`config.mk`:
```
export PLATFORM = asap7
export DESIGN_NAME = uart_cmd_sequencer_flat
export DESIGN_NICKNAME = d
export VERILOG_FILES = /design/src/rtl/uart_cmd_sequencer_if.sv /design/src/rtl/uart_cmd_sequencer.sv /design/src/flat_wrapper.sv
export SDC_FILE = /design/constraint.sdc
export NUM_CORES = 1
export LEC_CHECK = 0
export BUFFER_PORTS_ARGS = -buffer_cell BUFx2_ASAP7_75t_R
export CORE_ASPECT_RATIO = 1.4
export CORE_MARGIN = 1
export CORE_UTILIZATION = 30
export CORNER = TC
export DETAILED_ROUTE_END_ITERATION = 16
export PLACE_DENSITY = 0.53
export SYNTH_ARGS = -nofsm -noshare
export SYNTH_HDL_FRONTEND = slang
export SYNTH_SLANG_ARGS = --single-unit
```
`constraint.sdc`:
```
# times in ps, capacitances in fF
create_clock -name clk -period 318 [get_ports clk]
set_clock_uncertainty 10 [all_clocks]
set_input_delay 31.8 -clock clk [delete_from_list [all_inputs] [get_ports clk]]
set_output_delay 31.8 -clock clk [all_outputs]
set_load 2 [all_outputs]
```
`src/rtl/uart_cmd_sequencer_if.sv`:
```
// Byte-stream, APB request and UART response signals of the command sequencer.
// master is the sequencer side, slave is the UART/APB environment side.
interface uart_cmd_sequencer_if;
  logic [7:0] rx_data;
  logic       rx_valid;
  logic       apb_req;
  logic       apb_write;
  logic [7:0] apb_addr;
  logic [7:0] apb_wdata;
  logic       apb_done;
  logic [7:0] apb_rdata;
  logic       apb_err;
  logic [7:0] tx_data;
  logic       tx_start;
  logic       tx_busy;
  logic       frame_err;

  modport master (
    input  rx_data, rx_valid,
    output apb_req, apb_write, apb_addr, apb_wdata,
    input  apb_done, apb_rdata, apb_err,
    output tx_data, tx_start,
    input  tx_busy,
    output frame_err
  );

  modport slave (
    output rx_data, rx_valid,
    input  apb_req, apb_write, apb_addr, apb_wdata,
    output apb_done, apb_rdata, apb_err,
    input  tx_data, tx_start,
    output tx_busy,
    input  frame_err
  );
endinterface

```
`src/rtl/uart_cmd_sequencer.sv`:
```
// Parses UART command frames (hdr, cmd, addr[, data]) into single APB
// transfers and returns one response byte per frame.
module uart_cmd_sequencer #(
  parameter logic [7:0] HEADER         = 8'hA5,
  parameter logic [7:0] CMD_WR         = 8'h01,
  parameter logic [7:0] CMD_RD         = 8'h02,
  parameter int         TIMEOUT_CYCLES = 17360,
  parameter logic [7:0] ERR_BYTE       = 8'hEE,
  parameter logic [7:0] OK_BYTE        = 8'h00
) (
  input logic               clk,
  input logic               rst,
  uart_cmd_sequencer_if.master bus
);

  localparam int CW = (TIMEOUT_CYCLES > 1) ? $clog2(TIMEOUT_CYCLES) : 1;
  localparam logic [CW-1:0] TMAX = CW'(TIMEOUT_CYCLES - 1);

  typedef enum logic [2:0] {
    IDLE, CMD, ADDR, DATA, ISSUE, RESP
  } state_t;

  state_t        state_q, state_d;
  logic [CW-1:0] cnt_q, cnt_d;
  logic          apb_req_q, apb_req_d;
  logic          apb_write_q, apb_write_d;
  logic [7:0]    apb_addr_q, apb_addr_d;
  logic [7:0]    apb_wdata_q, apb_wdata_d;
  logic [7:0]    resp_q, resp_d;
  logic [7:0]    tx_data_q, tx_data_d;
  logic          tx_start_q, tx_start_d;
  logic          frame_err_q, frame_err_d;

  logic in_frame;
  logic expired;

  assign in_frame = (state_q == CMD) || (state_q == ADDR) ||
                    (state_q == DATA);
  assign expired  = (cnt_q == TMAX);

  always_comb begin
    state_d     = state_q;
    apb_req_d   = apb_req_q;
    apb_write_d = apb_write_q;
    apb_addr_d  = apb_addr_q;
    apb_wdata_d = apb_wdata_q;
    resp_d      = resp_q;
    tx_data_d   = tx_data_q;
    tx_start_d  = 1'b0;
    frame_err_d = 1'b0;

    // Inter-byte gap counter; leaving the frame on expiry keeps it from wrapping
    if (in_frame && !bus.rx_valid && !expired) begin
      cnt_d = cnt_q + CW'(1);
    end else begin
      cnt_d = '0;
    end

    unique case (state_q)
      IDLE: begin
        if (bus.rx_valid && bus.rx_data == HEADER) begin
          state_d = CMD;
        end
      end
      CMD: begin
        if (bus.rx_valid) begin
          if (bus.rx_data == CMD_WR || bus.rx_data == CMD_RD) begin
            apb_write_d = (bus.rx_data == CMD_WR);
            state_d     = ADDR;
          end else begin
            frame_err_d = 1'b1;
            state_d     = IDLE;
          end
        end else if (expired) begin
          frame_err_d = 1'b1;
          state_d     = IDLE;
        end
      end
      ADDR: begin
        if (bus.rx_valid) begin
          apb_addr_d = bus.rx_data;
          state_d    = apb_write_q ? DATA : ISSUE;
          apb_req_d  = !apb_write_q;
        end else if (expired) begin
          frame_err_d = 1'b1;
          state_d     = IDLE;
        end
      end
      DATA: begin
        if (bus.rx_valid) begin
          apb_wdata_d = bus.rx_data;
          state_d     = ISSUE;
          apb_req_d   = 1'b1;
        end else if (expired) begin
          frame_err_d = 1'b1;
          state_d     = IDLE;
        end
      end
      ISSUE: begin
        if (bus.apb_done) begin
          apb_req_d = 1'b0;
          state_d   = RESP;
          if (bus.apb_err) begin
            resp_d = ERR_BYTE;
          end else if (apb_write_q) begin
            resp_d = OK_BYTE;
          end else begin
            resp_d = bus.apb_rdata;
          end
        end
      end
      RESP: begin
        if (!bus.tx_busy) begin
          tx_start_d = 1'b1;
          tx_data_d  = resp_q;
          state_d    = IDLE;
        end
      end
      default: begin
        state_d   = IDLE;
        apb_req_d = 1'b0;
      end
    endcase
  end

  always_ff @(posedge clk) begin
    if (rst) begin
      state_q     <= IDLE;
      cnt_q       <= '0;
      apb_req_q   <= 1'b0;
      apb_write_q <= 1'b0;
      apb_addr_q  <= 8'h00;
      apb_wdata_q <= 8'h00;
      resp_q      <= 8'h00;
      tx_data_q   <= 8'h00;
      tx_start_q  <= 1'b0;
      frame_err_q <= 1'b0;
    end else begin
      state_q     <= state_d;
      cnt_q       <= cnt_d;
      apb_req_q   <= apb_req_d;
      apb_write_q <= apb_write_d;
      apb_addr_q  <= apb_addr_d;
      apb_wdata_q <= apb_wdata_d;
      resp_q      <= resp_d;
      tx_data_q   <= tx_data_d;
      tx_start_q  <= tx_start_d;
      frame_err_q <= frame_err_d;
    end
  end

  assign bus.apb_req   = apb_req_q;
  assign bus.apb_write = apb_write_q;
  assign bus.apb_addr  = apb_addr_q;
  assign bus.apb_wdata = apb_wdata_q;
  assign bus.tx_data   = tx_data_q;
  assign bus.tx_start  = tx_start_q;
  assign bus.frame_err = frame_err_q;

endmodule
```
`src/flat_wrapper.sv`:
```
// flat-port wrapper written by rule: the top's interface ports become plain ports
module uart_cmd_sequencer_flat 
#(
  parameter logic [7:0] HEADER         = 8'hA5,
  parameter logic [7:0] CMD_WR         = 8'h01,
  parameter logic [7:0] CMD_RD         = 8'h02,
  parameter int         TIMEOUT_CYCLES = 17360,
  parameter logic [7:0] ERR_BYTE       = 8'hEE,
  parameter logic [7:0] OK_BYTE        = 8'h00
)
  (clk, rst, bus_rx_data, bus_rx_valid, bus_apb_req, bus_apb_write, bus_apb_addr, bus_apb_wdata, bus_apb_done, bus_apb_rdata, bus_apb_err, bus_tx_data, bus_tx_start, bus_tx_busy, bus_frame_err);
  uart_cmd_sequencer_if bus_i ();
  input logic clk;
  input logic rst;
  input wire logic [$bits(bus_i.rx_data)-1:0] bus_rx_data;
  input wire logic [$bits(bus_i.rx_valid)-1:0] bus_rx_valid;
  output wire logic [$bits(bus_i.apb_req)-1:0] bus_apb_req;
  output wire logic [$bits(bus_i.apb_write)-1:0] bus_apb_write;
  output wire logic [$bits(bus_i.apb_addr)-1:0] bus_apb_addr;
  output wire logic [$bits(bus_i.apb_wdata)-1:0] bus_apb_wdata;
  input wire logic [$bits(bus_i.apb_done)-1:0] bus_apb_done;
  input wire logic [$bits(bus_i.apb_rdata)-1:0] bus_apb_rdata;
  input wire logic [$bits(bus_i.apb_err)-1:0] bus_apb_err;
  output wire logic [$bits(bus_i.tx_data)-1:0] bus_tx_data;
  output wire logic [$bits(bus_i.tx_start)-1:0] bus_tx_start;
  input wire logic [$bits(bus_i.tx_busy)-1:0] bus_tx_busy;
  output wire logic [$bits(bus_i.frame_err)-1:0] bus_frame_err;
  assign bus_i.rx_data = bus_rx_data;
  assign bus_i.rx_valid = bus_rx_valid;
  assign bus_apb_req = bus_i.apb_req;
  assign bus_apb_write = bus_i.apb_write;
  assign bus_apb_addr = bus_i.apb_addr;
  assign bus_apb_wdata = bus_i.apb_wdata;
  assign bus_i.apb_done = bus_apb_done;
  assign bus_i.apb_rdata = bus_apb_rdata;
  assign bus_i.apb_err = bus_apb_err;
  assign bus_tx_data = bus_i.tx_data;
  assign bus_tx_start = bus_i.tx_start;
  assign bus_i.tx_busy = bus_tx_busy;
  assign bus_frame_err = bus_i.frame_err;
  uart_cmd_sequencer #(.HEADER(HEADER), .CMD_WR(CMD_WR), .CMD_RD(CMD_RD), .TIMEOUT_CYCLES(TIMEOUT_CYCLES), .ERR_BYTE(ERR_BYTE), .OK_BYTE(OK_BYTE)) u_core (.clk(clk), .rst(rst), .bus(bus_i));
endmodule
```
Yosys cells after proc, flatten, opt, wreduce, memory -nomap -nowiden
Index checks and enable logic that the tools add are counted.
Widths: inputs -> output; s select.

word-level totals
  flip-flop bits (word level) = 54
  bits of input ports = 22
  output and inout port bits = 28
  word-level logic and storage cells = 72

operators by class
  add/subtract/negate cells = 1
  equal/unequal tests = 14
  muxes and demuxes = 22
  bitwise gates (word level) = 4
  reduce and logical (&&, ||, !) cells = 21

operator list
  kind                   number
  $mux 3                 8
  $pmux 3 s6             1
  $mux 8                 2
  $add 15x1->15 const B  1
  $eq 15x15->1 const B   1
  $eq 8x1->1 const B     1
  $eq 8x2->1 const B     1
  $eq 8x8->1 const B     1
  $mux 1                 8
  $ne 2x2->1 const B     4
  $reduce_and 2->1       4
  $eq 3x2->1 const B     2
  $eq 3x3->1 const B     2
  $reduce_and 3->1       2
  $reduce_or 2->1        3
  $not 1->1              4
  $pmux 1 s4             1
  $reduce_and 4->1       1
  $eq 3x1->1 const B     1
  $logic_and 1x1->1      3
  $logic_not 1->1        3
  $logic_not 3->1        1
  $logic_or 1x1->1       3
  $reduce_or 3->1        1
  3 further kinds        3

Depth between registers and ports, before layout
Gate-level depths: netlist of run 1.

  depth in word-level cells = 7
  mapped depth = 7
  depth with buffers taken out = 5

Least setup slack after synthesis of run 1
Ideal clock, no wire load.

  path type = register -> register
  start = register u_core.cnt_q[0]
  end = register u_core.cnt_q[14]
  setup time = 14.9 ps
  arrival = 262.0 ps
  data required time = 293.1 ps
  setup slack = 31.1 ps
  cell stages (with the launch flop) = 6
  buffers on the path = 0
  period minus slack after synthesis = 286.9 ps
  path through = DFFHQNx1 -> OR5x1 -> OR5x1 -> OR3x1 -> XNOR2x1 -> AND2x4

on the way
  word-level cells in the longest chain between the ends = 5

RTL lines
  item                                                   RTL line                   text
  start, declared                                        uart_cmd_sequencer.sv:24   logic [CW-1:0] cnt_q, cnt_d;
  start signal, assigned                                 uart_cmd_sequencer.sv:140  cnt_q <= cnt_d;
  branches (longest 5 deep; another with $add 15x1->15)  n/a

Several ways; the timed one is not identified.
A chain may end at the register's enable or synchronous reset.

Final worst setup path of run 1
  start = register u_core.cnt_q[2]
  end = register u_core.cnt_q[14]

Same word-level chain as after synthesis.

==> qor.csv, run 1 <==
stage,metric,value,unit
clock_network,clk_latency,59,ps
synth,synth_nets,291,
sta,hold_viol_final,0,
clock_network,htreeDepth,2,
routing,drt-initial-drc-count,50,
place,gp_congestion,0.4954,
global_routing,grt_pass1_vias,2460,
setup_path,start_kind,flip-flop,
min_path,hold_path_class,input port to flip-flop,
sta,period_needed,300.6,ps
setup_path,cp_data_required_time,355,ps
synth,synthCells,269,
synth,synth_cell_types,25,
place,port_buffers,49,
sta,fin_tns_setup,0,ps
floorplan,die_w,11.07,microns
floorplan,io_pins,50,
setup_path,worst_setup_path_end_kind,flip-flop,
sta,fin_crit_sh,0.9452,
clock_network,cts-root-buf,BUFx4,
synth,yosys_most_used_dff,DFFHQNx1,
routing,postRouteAntennaNets,0,
routing,route.detailed.drc,0,
layout,final_layout_size_suffix_gt1_frac,0.3855,
pwr,vdd_drop_max,2.399,mV
routing,post_drt_via_cell_ratio,5.835,
run,drv_cap,0,
floorplan,rows,46,
sta,rsz0062_at_grt,no,
clock_network,cts_sinks,54,
global_routing,grt_first_pass_wirelength,1112,microns
routing,drt_wl_total,684,microns
synth,synth_warnings,1,
synth,async_flop_share,0,
outcome,outcome,finished clean,
clock_network,clkTransAtPathRegs,29,ps
synth,netlist_area,34.56,sq um
synth,syn_avg_cell_area,0.1285,sq um
setup_path,arrival,338,ps
setup_path,crit_chain,OR5x1 > OR5x1 > OR3x1 > XNOR2x1 > AND2x4,
sta,finalSetupViolations,0,
layout,area_delta_synth_final,22.36,%
synth,synth_top_cell_area_share,0.4557,
synth,yosysSeqAreaShare,0.4557,
synth,ys_ff_latch,54,
clock_network,cts_tree,done,
floorplan,dieHeight,14.70,microns
layout,diodes,0,
floorplan,core,112.0,sq um
sta,max_slew.worst_pin.slew,109.8,ps
setup_path,r2r_slack,17,ps
pwr,leakage,0.04096,uW
clock_network,cts_resized,0,
min_path,hp-start,rst,
setup_path,cpPeakStageDelay,69,ps
routing,wl_per_cell,1.613,microns
floorplan,initial_core_util,0.3085,
place,hpwl,506.9,microns
pwr,power_density,7726,nW/um^2
sta,max_freq,3327,MHz
layout,layout_common_cells,"61 x BUFx2, 54 x DFFHQNx1, 41 x INVx1",
clock_network,cts_setup_buffers,0,
routing,firstDrtPassIters,3,
setup_path,crit_start,u_core.cnt_q[2],
synth,synth_area_leaders,"DFFHQNx1 46%, OA211x2 11%, NAND2x1 8.6%",
setup_path,r2r_start,u_core.cnt_q[2],
sta,maxSlewHeadroom,0.6567,
synth,yosysTopAreaCell,DFFHQNx1,
setup_path,worstSetupPathType,flip-flop to flip-flop,
setup_path,path_common_cell,OR5x1,
clock_network,hold_buffers,11,
floorplan,die_area,162.7,sq um
routing,vias,2474,
sta,slew_viol_final,0,
sta,timing.hold.ws,5.232,ps
global_routing,track_usage,0.05320,
setup_path,cp_slowest_cell,DFFHQNx1,
setup_path,cp_max_fo,6,
clock_network,cts_buffer_depth,2,
layout,fin_nets,353,
global_routing,grt_max_degree,35,
global_routing,overflow,0,
clock_network,cts-buffers-inserted,5,
layout,final_common_cell,BUFx2,
critical path: cells and delay by family, from the launching register on:
kind | cells | cell delay, ps
xor+xnor | 1 | 16
flops | 1 | 69
simple gates | 4 | 194
sequential cells by signal, summed over array words and instances, names as in the netlist, 3 cells and up:
| name | count |
|---|---|
| u_core.bus.tx_data | 8 |
| u_core.state_q | 3 |
| u_core.cnt_q | 15 |
| u_core.bus.apb_addr | 8 |
| u_core.resp_q | 8 |
| u_core.bus.apb_wdata | 8 |
final cells by class:
type                       count  area [sq um]
fill                         596         69.72
multi-input combinational    160         15.99
sequential                    54         15.75
timing repair buffer          69         5.161
tap                           92         2.683
inverter                      41         1.793
clock buffer                   8        0.9040
worst paths after layout:
path / endpoint / cells past startpoint
max: u_core.cnt_q[14] / 5
max reg2reg: u_core.cnt_q[14] / 5
min: u_core.state_q[0] / 4
min reg2reg: u_core.cnt_q[9] / 2
through the flow:
step	area (sq um)	worst slack [ps]	total power [uW]	util	cells
floorplan	34.55	31.09	213.6	-	269
global placement	40.58	23.01	221.3	0.3623	405
detailed placement	40.58	19.17	221.2	0.3623	405
CTS	42.28	18.13	329.6	0.3775	424
global route	42.28	9.626	335.4	0.3775	424
finish	42.28	17.44	326.7	0.3775	424
report_power, final:
group | switching [uW] | internal [uW]
logic | 7.66 | 7.39
registers | 0.0189 | 199
clock network | 61.6 | 50.6
synth_stat cells, types with 4 or more instances:
cell type and count:
DFFHQNx1 54, INVx1 41, OA211x2 32, OA21x2 5, OR3x1 9, NOR2x1 4, AND2x2 7, BUFx2 14
OR4x1 7, AND3x1 14, AO21x1 26, NAND2x1 34
cell families (layout without fill, tap and decap cells):
| logic type | count (synthesis) | after routing | synth area share |
|---|---|---|---|
| buf+inv | 55 | 118 | 0.08143 |
| compound gates | 70 | 70 | 0.2156 |
| xor+xnor | 4 | 4 | 0.01899 |
| flops | 54 | 54 | 0.4557 |
| simple gates | 86 | 86 | 0.2283 |
routing by layer:
metal	wire, microns	vias up	share of wire	track usage
M1	-	1032	-	-
M2	254	1308	0.37	0.1072
M3	346	99	0.51	0.1097
M4	46	35	0.067	0.01811
M5	36	0	0.053	0.02383
M6	0	0	0	0
M7	0	-	0	0
Note: power is estimated with default switching activity, not from simulation.
==> run 2: changes to the inputs <==
--- a/config.mk
+++ b/config.mk
@@ -11,7 +11,7 @@
 export CORE_UTILIZATION = 30
 export CORNER = TC
 export DETAILED_ROUTE_END_ITERATION = 16
-export PLACE_DENSITY = 0.53
+export PLACE_DENSITY = 0.59
 export SYNTH_ARGS = -nofsm -noshare
 export SYNTH_HDL_FRONTEND = slang
 export SYNTH_SLANG_ARGS = --single-unit
==> run 2 against run 1 <==
Combinational power hardly changed. Utilization decreased by 0.13 points. Die area unchanged. Power fell by 3.2%. Via count decreased by 0.77%. Fmax about the same. Sequential cell count did not move. Sequential power about the same. Sequential share of layout area rose by 0.13 points. Largest cell class unchanged.
==> qor.csv, run 2 (synthesis gave the netlist of run 1 again) <==
stage,metric,value,unit,change
setup_path,cp_top_family,simple AND/OR/NAND/NOR gates,,
sta,fin_crit_sh,0.9460,,about the same
floorplan,rows,46,,unchanged
routing,drt-initial-drc-count,54,,+8.0%
floorplan,dieHeight,14.70,microns,unchanged
sta,finalSetupViolations,0,,unchanged
layout,area_delta_synth_final,21.94,%,
clock_network,cts_tree,done,,
routing,post_drt_via_cell_ratio,5.790,,-0.77%
layout,final_layout_size_suffix_gt1_frac,0.3855,,unchanged
floorplan,initial_core_util,0.3085,,unchanged
clock_network,cts-buffers-inserted,5,,unchanged
clock_network,clkTransAtPathRegs,33,ps,+4 ps
setup_path,start_kind,flip-flop,,
clock_network,cts_buffer_depth,2,,unchanged
setup_path,arrival,341,ps,+4 ps
layout,fin_nets,353,,unchanged
sta,period_needed,300.8,ps,+0.2725 ps
setup_path,worstSetupPathType,flip-flop to flip-flop,,
setup_path,critPathBufInv,0,,unchanged
clock_network,htreeDepth,2,,unchanged
setup_path,cpPeakStageDelay,70,ps,about the same
layout,nFillCells,560,,-6.0%
layout,instances_no_fill,424,,unchanged
global_routing,grt_pass1_vias,2372,,-3.6%
routing,m4WireLength,53,microns,+15%
global_routing,grt_first_pass_wirelength,1093,microns,-1.7%
setup_path,cp_data_required_time,359,ps,+3 ps
routing,route.detailed.drc,0,,unchanged
routing,wl_per_cell,1.599,microns,-0.88%
sta,setup_slack,17.17,ps,-0.2725 ps
pwr,vdd_drop_max,2.187,mV,-8.9%
global_routing,overflow,0,,unchanged
min_path,hold_path_class,input port to flip-flop,,
routing,firstDrtPassIters,3,,unchanged
place,hpwl,503.1,microns,-0.75%
place,gp_congestion,0.5104,,+3.0%
setup_path,worst_setup_path_end_kind,flip-flop,,
routing,vias,2455,,-0.77%
floorplan,die_w,11.07,microns,unchanged
clock_network,cts-root-buf,BUFx4,,
floorplan,die_area,162.7,sq um,unchanged
place,dp.cells,404,,-0.25%
routing,route.m3.wl,329,microns,-4.9%
clock_network,cts_sinks,54,,unchanged
floorplan,core,112.0,sq um,unchanged
pwr,p_total,316.3,uW,-3.2%
routing,drt_wl_total,678,microns,-0.88%
sta,max_freq,3324,MHz,about the same
pwr,leakage,0.04060,uW,-0.88%
global_routing,grt_max_degree,35,,unchanged
place,pre_cts_slack,21.01,ps,+1.842 ps
routing,postRouteAntennaNets,0,,unchanged
place,port_buffers,49,,unchanged
pwr,power_density,7505,nW/um^2,-2.9%
sta,rsz0062_at_grt,no,,
setup_path,path_common_cell,OR5x1,,
setup_path,cp_max_fo,6,,unchanged
layout,fin_util,0.3762,,-0.001302
floorplan,io_pins,50,,unchanged
sta,max_slew.worst_pin.slew,104.1,ps,-5.705 ps
outcome,outcome,finished clean,,
run,drv_cap,0,,unchanged
setup_path,crit_chain,OR5x1 > OR5x1 > OR3x1 > XNOR2x1 > AND2x4,,
layout,diodes,0,,unchanged
setup_path,cp_slowest_cell,DFFHQNx1,,
sta,slew_viol_final,0,,unchanged
routing,wl_m2,272,microns,+7.1%
sta,fin_tns_setup,0,ps,unchanged
layout,layout_common_cells,"61 x BUFx2, 54 x DFFHQNx1, 41 x INVx1",,
sta,hold_viol_final,0,,unchanged
layout,largest_reg_flops,15,,unchanged
layout,final_common_cell,BUFx2,,
layout,top_register,u_core.cnt_q,,
clock_network,clk_latency,61,ps,+2 ps
sta,maxSlewHeadroom,0.6746,,+0.01783
global_routing,track_usage,0.05238,,-0.0008281
==> run 2: worst paths after layout <==
check	from	endpoint	slack (ps)	depth (start not counted)
worst max-delay path	u_core.cnt_q[2]	u_core.cnt_q[14]	17	5
worst min-delay path	rst	u_core.state_q[0]	4	4
worst max register to register	u_core.cnt_q[2]	u_core.cnt_q[14]	17	5
worst min register to register	u_core.cnt_q[9]	u_core.cnt_q[9]	56	2
==> run 2: worst reg2reg max path: cells and delay by family, from the launching register on <==
| kind | cells | stage delay [ps] |
|---|---|---|
| xor+xnor | 1 | 16 |
| flops | 1 | 70 |
| simple gates | 4 | 195 |
==> run 2: per-stage QoR <==
stage	hold slack (ps)	instance area (sq um)
5_1_grt	3.843	42.14
3_5_place_dp	45.61	40.49
2_1_floorplan	17.49	34.55
4_1_cts	2.436	42.06
3_3_place_gp	45.02	40.49
6_report	3.608	42.14
==> run 2: what timing repair did <==
action | CTS | global route
setup buffers | 0 | 0
resized for setup | 0 | 0
hold buffers | 11 | 1
hold endpoints to repair | 21 | 1
==> run 2: per-layer routing <==
metal | GRT usage | share of wire
M4 | 0.02009 | 0.078
M2 | 0.1119 | 0.40
M3 | 0.1050 | 0.49
M6 | 0 | 0
M7 | 0 | 0
M5 | 0.01794 | 0.032
==> run 2: layout make-up <==
| type | count | area [sq um] | share of cell area |
|---|---|---|---|
| Sequential cell | 54 | 15.75 | 0.3737 |
| Inverter | 41 | 1.793 | 0.04256 |
| Clock buffer | 6 | 0.6269 | 0.01488 |
| Multi-Input combinational cell | 160 | 15.99 | 0.3796 |
| Clock inverter | 2 | 0.1458 | 0.003460 |
| Tap cell | 92 | 2.683 | 0.06367 |
| Timing Repair Buffer | 69 | 5.147 | 0.1221 |
==> run 2: where the power goes <==
| part | switching, uW | internal [uW] |
|---|---|---|
| registers | 0.0107 | 199 |
| clock network | 64.6 | 37.1 |
| logic | 7.66 | 7.55 |
==> run 3: changes to the inputs <==
==> constraint.sdc (replaced) <==
# times in ps, capacitances in fF
create_clock -name clk -period 318 [get_ports clk]
set_clock_uncertainty 10 [all_clocks]
set_input_delay 0 -clock clk [delete_from_list [all_inputs] [get_ports clk]]
set_output_delay 0 -clock clk [all_outputs]
set_load 2 [all_outputs]
==> run 3 against run 2 <==
Hold slack got worse by 0.30 ps. Clock power rose by 40%. Wire length increased by 4.0%. Critical endpoint is now u_core.state_q[1].
==> qor.csv, run 3 (synthesis gave the netlist of run 1 again) <==
stage,metric,value,unit,change
outcome,outcome,finished clean,,
sta,max_slew.worst_pin.slew,106.4,ps,+2.241 ps
setup_path,arrival,340,ps,about the same
sta,finalSetupViolations,0,,unchanged
layout,top_register,u_core.cnt_q,,
pwr,power_switching,74.31,uW,+2.8%
sta,rsz0062_at_grt,no,,
sta,slew_viol_final,0,,unchanged
global_routing,grt_first_pass_wirelength,1179,microns,+7.9%
layout,area_delta_synth_final,35.40,%,
setup_path,ff2ff_path_depth,6,,+1
floorplan,initial_core_util,0.3085,,unchanged
setup_path,cp_top_family,simple AND/OR/NAND/NOR gates,,
layout,layout_common_cells,"118 x BUFx2, 54 x DFFHQNx1, 41 x INVx1",,
pwr,leakage,0.04661,uW,+15%
pwr,p_total,366.2,uW,+16%
setup_path,crit_chain,INVx1 > AND3x1 > NAND2x1 > OA21x2 > AOI211x1 > BUFx2,,
routing,firstDrtPassIters,2,,-1
routing,post_drt_via_cell_ratio,5.599,,-3.3%
routing,drt-initial-drc-count,71,,+31%
setup_path,cp_slowest_cell,DFFHQNx1,,
layout,fin_nets,410,,+16%
pwr,combinationalPowerShare,0.065,,+0.017
clock_network,cts_setup_buffers,0,,unchanged
clock_network,htreeDepth,2,,unchanged
routing,vias,2693,,+9.7%
clock_network,cts_tree,done,,
floorplan,io_pins,50,,unchanged
sta,hold_viol_final,0,,unchanged
clock_network,clkTransAtPathRegs,29,ps,-4 ps
pwr,p_seq_frac,0.544,,-0.086
min_path,hold_depth,4,,unchanged
setup_path,cp_data_required_time,359,ps,about the same
setup_path,r2r_slack,19,ps,+2 ps
setup_path,worst_setup_path_end_kind,flip-flop,,
clock_network,cts-buffers-inserted,5,,unchanged
clock_network,cts_resized,0,,unchanged
min_path,hp-start,bus_rx_data[1],,
sta,fin_crit_sh,0.9395,,-0.006558
sta,fin_tns_setup,0,ps,unchanged
routing,drt_wl_total,705,microns,+4.0%
place,hpwl,499.3,microns,-0.76%
setup_path,worstSetupPathType,flip-flop to flip-flop,,
clock_network,clk_latency,59,ps,-2 ps
layout,nFillCells,574,,+2.5%
min_path,hold_path_class,input port to flip-flop,,
min_path,min_to,u_core.bus.apb_addr[1],,
global_routing,grt_max_degree,35,,unchanged
clock_network,cts_sinks,54,,unchanged
setup_path,critPathBufInv,2,,+2
pwr,power_density,7827,nW/um^2,+4.3%
routing,route.detailed.drc,0,,unchanged
layout,final_layout_size_suffix_gt1_frac,0.4756,,+0.09004
global_routing,grt_pass1_vias,2685,,+13%
place,gp_congestion,0.5126,,+0.43%
global_routing,overflow,0,,unchanged
setup_path,cpPeakStageDelay,78,ps,+8 ps
pwr,vdd_drop_max,3.276,mV,+50%
run,drv_cap,0,,unchanged
place,port_buffers,49,,unchanged
clock_network,cts_buffer_depth,2,,unchanged
setup_path,cp_max_fo,10,,+4
floorplan,dieHeight,14.70,microns,unchanged
layout,diodes,0,,unchanged
setup_path,start_kind,flip-flop,,
floorplan,die_w,11.07,microns,unchanged
pwr,clock_power_share,0.391,,+0.069
pwr,switching_share,0.2029,,-0.02563
layout,final_common_cell,BUFx2,,
global_routing,track_usage,0.05500,,+0.002625
layout,largest_reg_flops,15,,unchanged
layout,fin_util,0.4177,,+0.04153
routing,wl_per_cell,1.466,microns,-8.3%
setup_path,timing.rr.end,u_core.state_q[1],,
sta,timing.hold.ws,3.306,ps,-0.3021 ps
routing,postRouteAntennaNets,0,,unchanged
sta,max_freq,3347,MHz,+0.70%
clock_network,hold_buffers,69,,+58
floorplan,rows,46,,unchanged
setup_path,r2r_start,u_core.state_q[1],,
floorplan,die_area,162.7,sq um,unchanged
clock_network,cts-root-buf,BUFx4,,
floorplan,core,112.0,sq um,unchanged
sta,maxSlewHeadroom,0.6676,,-0.007003
pwr,intPower,291.8,uW,+20%
sta,period_needed,298.7,ps,-2.085 ps
[run 3: per-layer routing]
metal,GRT usage,up-vias,part of all wire,wire length (microns)
M1,-,1147,-,-
M5,0.01973,0,0.034,24
M7,0,-,0,0
M4,0.01959,24,0.081,57
M6,0,0,0,0
M3,0.1120,110,0.49,345
M2,0.1161,1412,0.39,278
[run 3: area by class of cell]
| cell class | instances | area [sq um] | area share |
|---|---|---|---|
| Clock buffer | 8 | 1.268 | 0.02711 |
| Timing Repair Buffer | 126 | 9.302 | 0.1988 |
| Multi-Input combinational cell | 160 | 15.99 | 0.3419 |
| Inverter | 41 | 1.793 | 0.03833 |
| Sequential cell | 54 | 15.75 | 0.3366 |
| Tap cell | 92 | 2.683 | 0.05734 |
[run 3: worst max-delay path by stage]
stage	start	end	cells after the start
2_1_floorplan	u_core.cnt_q[0]	u_core.cnt_q[14]	5
3_3_place_gp	u_core.cnt_q[2]	u_core.cnt_q[14]	5
3_5_place_dp	u_core.cnt_q[2]	u_core.cnt_q[14]	5
4_1_cts	u_core.state_q[1]	u_core.state_q[1]	6
5_1_grt	u_core.state_q[1]	u_core.state_q[1]	6
6_report	u_core.state_q[1]	u_core.state_q[1]	6
[run 3: through the flow]
step / setup slack [ps] / area (sq um) / cells
after detailed placement: 20.80 / 40.49 / 404
after global routing: 6.015 / 46.79 / 481
after global placement: 23.70 / 40.49 / 404
after floorplan: 31.09 / 34.55 / 269
final: 19.25 / 46.79 / 481
after CTS: 18.46 / 46.79 / 481
[run 3: power groups by stage]
stage / Clock [uW] / Sequential (uW) / Combinational (uW)
after floorplan: 0 / 208 / 5.31
after global placement: 0 / 208 / 12.8
after detailed placement: 0 / 208 / 12.7
after CTS: 146 / 199 / 23.6
after global routing: 150 / 199 / 24.9
final: 143 / 199 / 23.6
[run 3: worst register-to-register path, stage by stage, from the launching register on]
cell	delay, ps
DFFHQNx1	78
INVx1	28
AND3x1	59
NAND2x1	45
OA21x2	37
AOI211x1	14
BUFx2	20
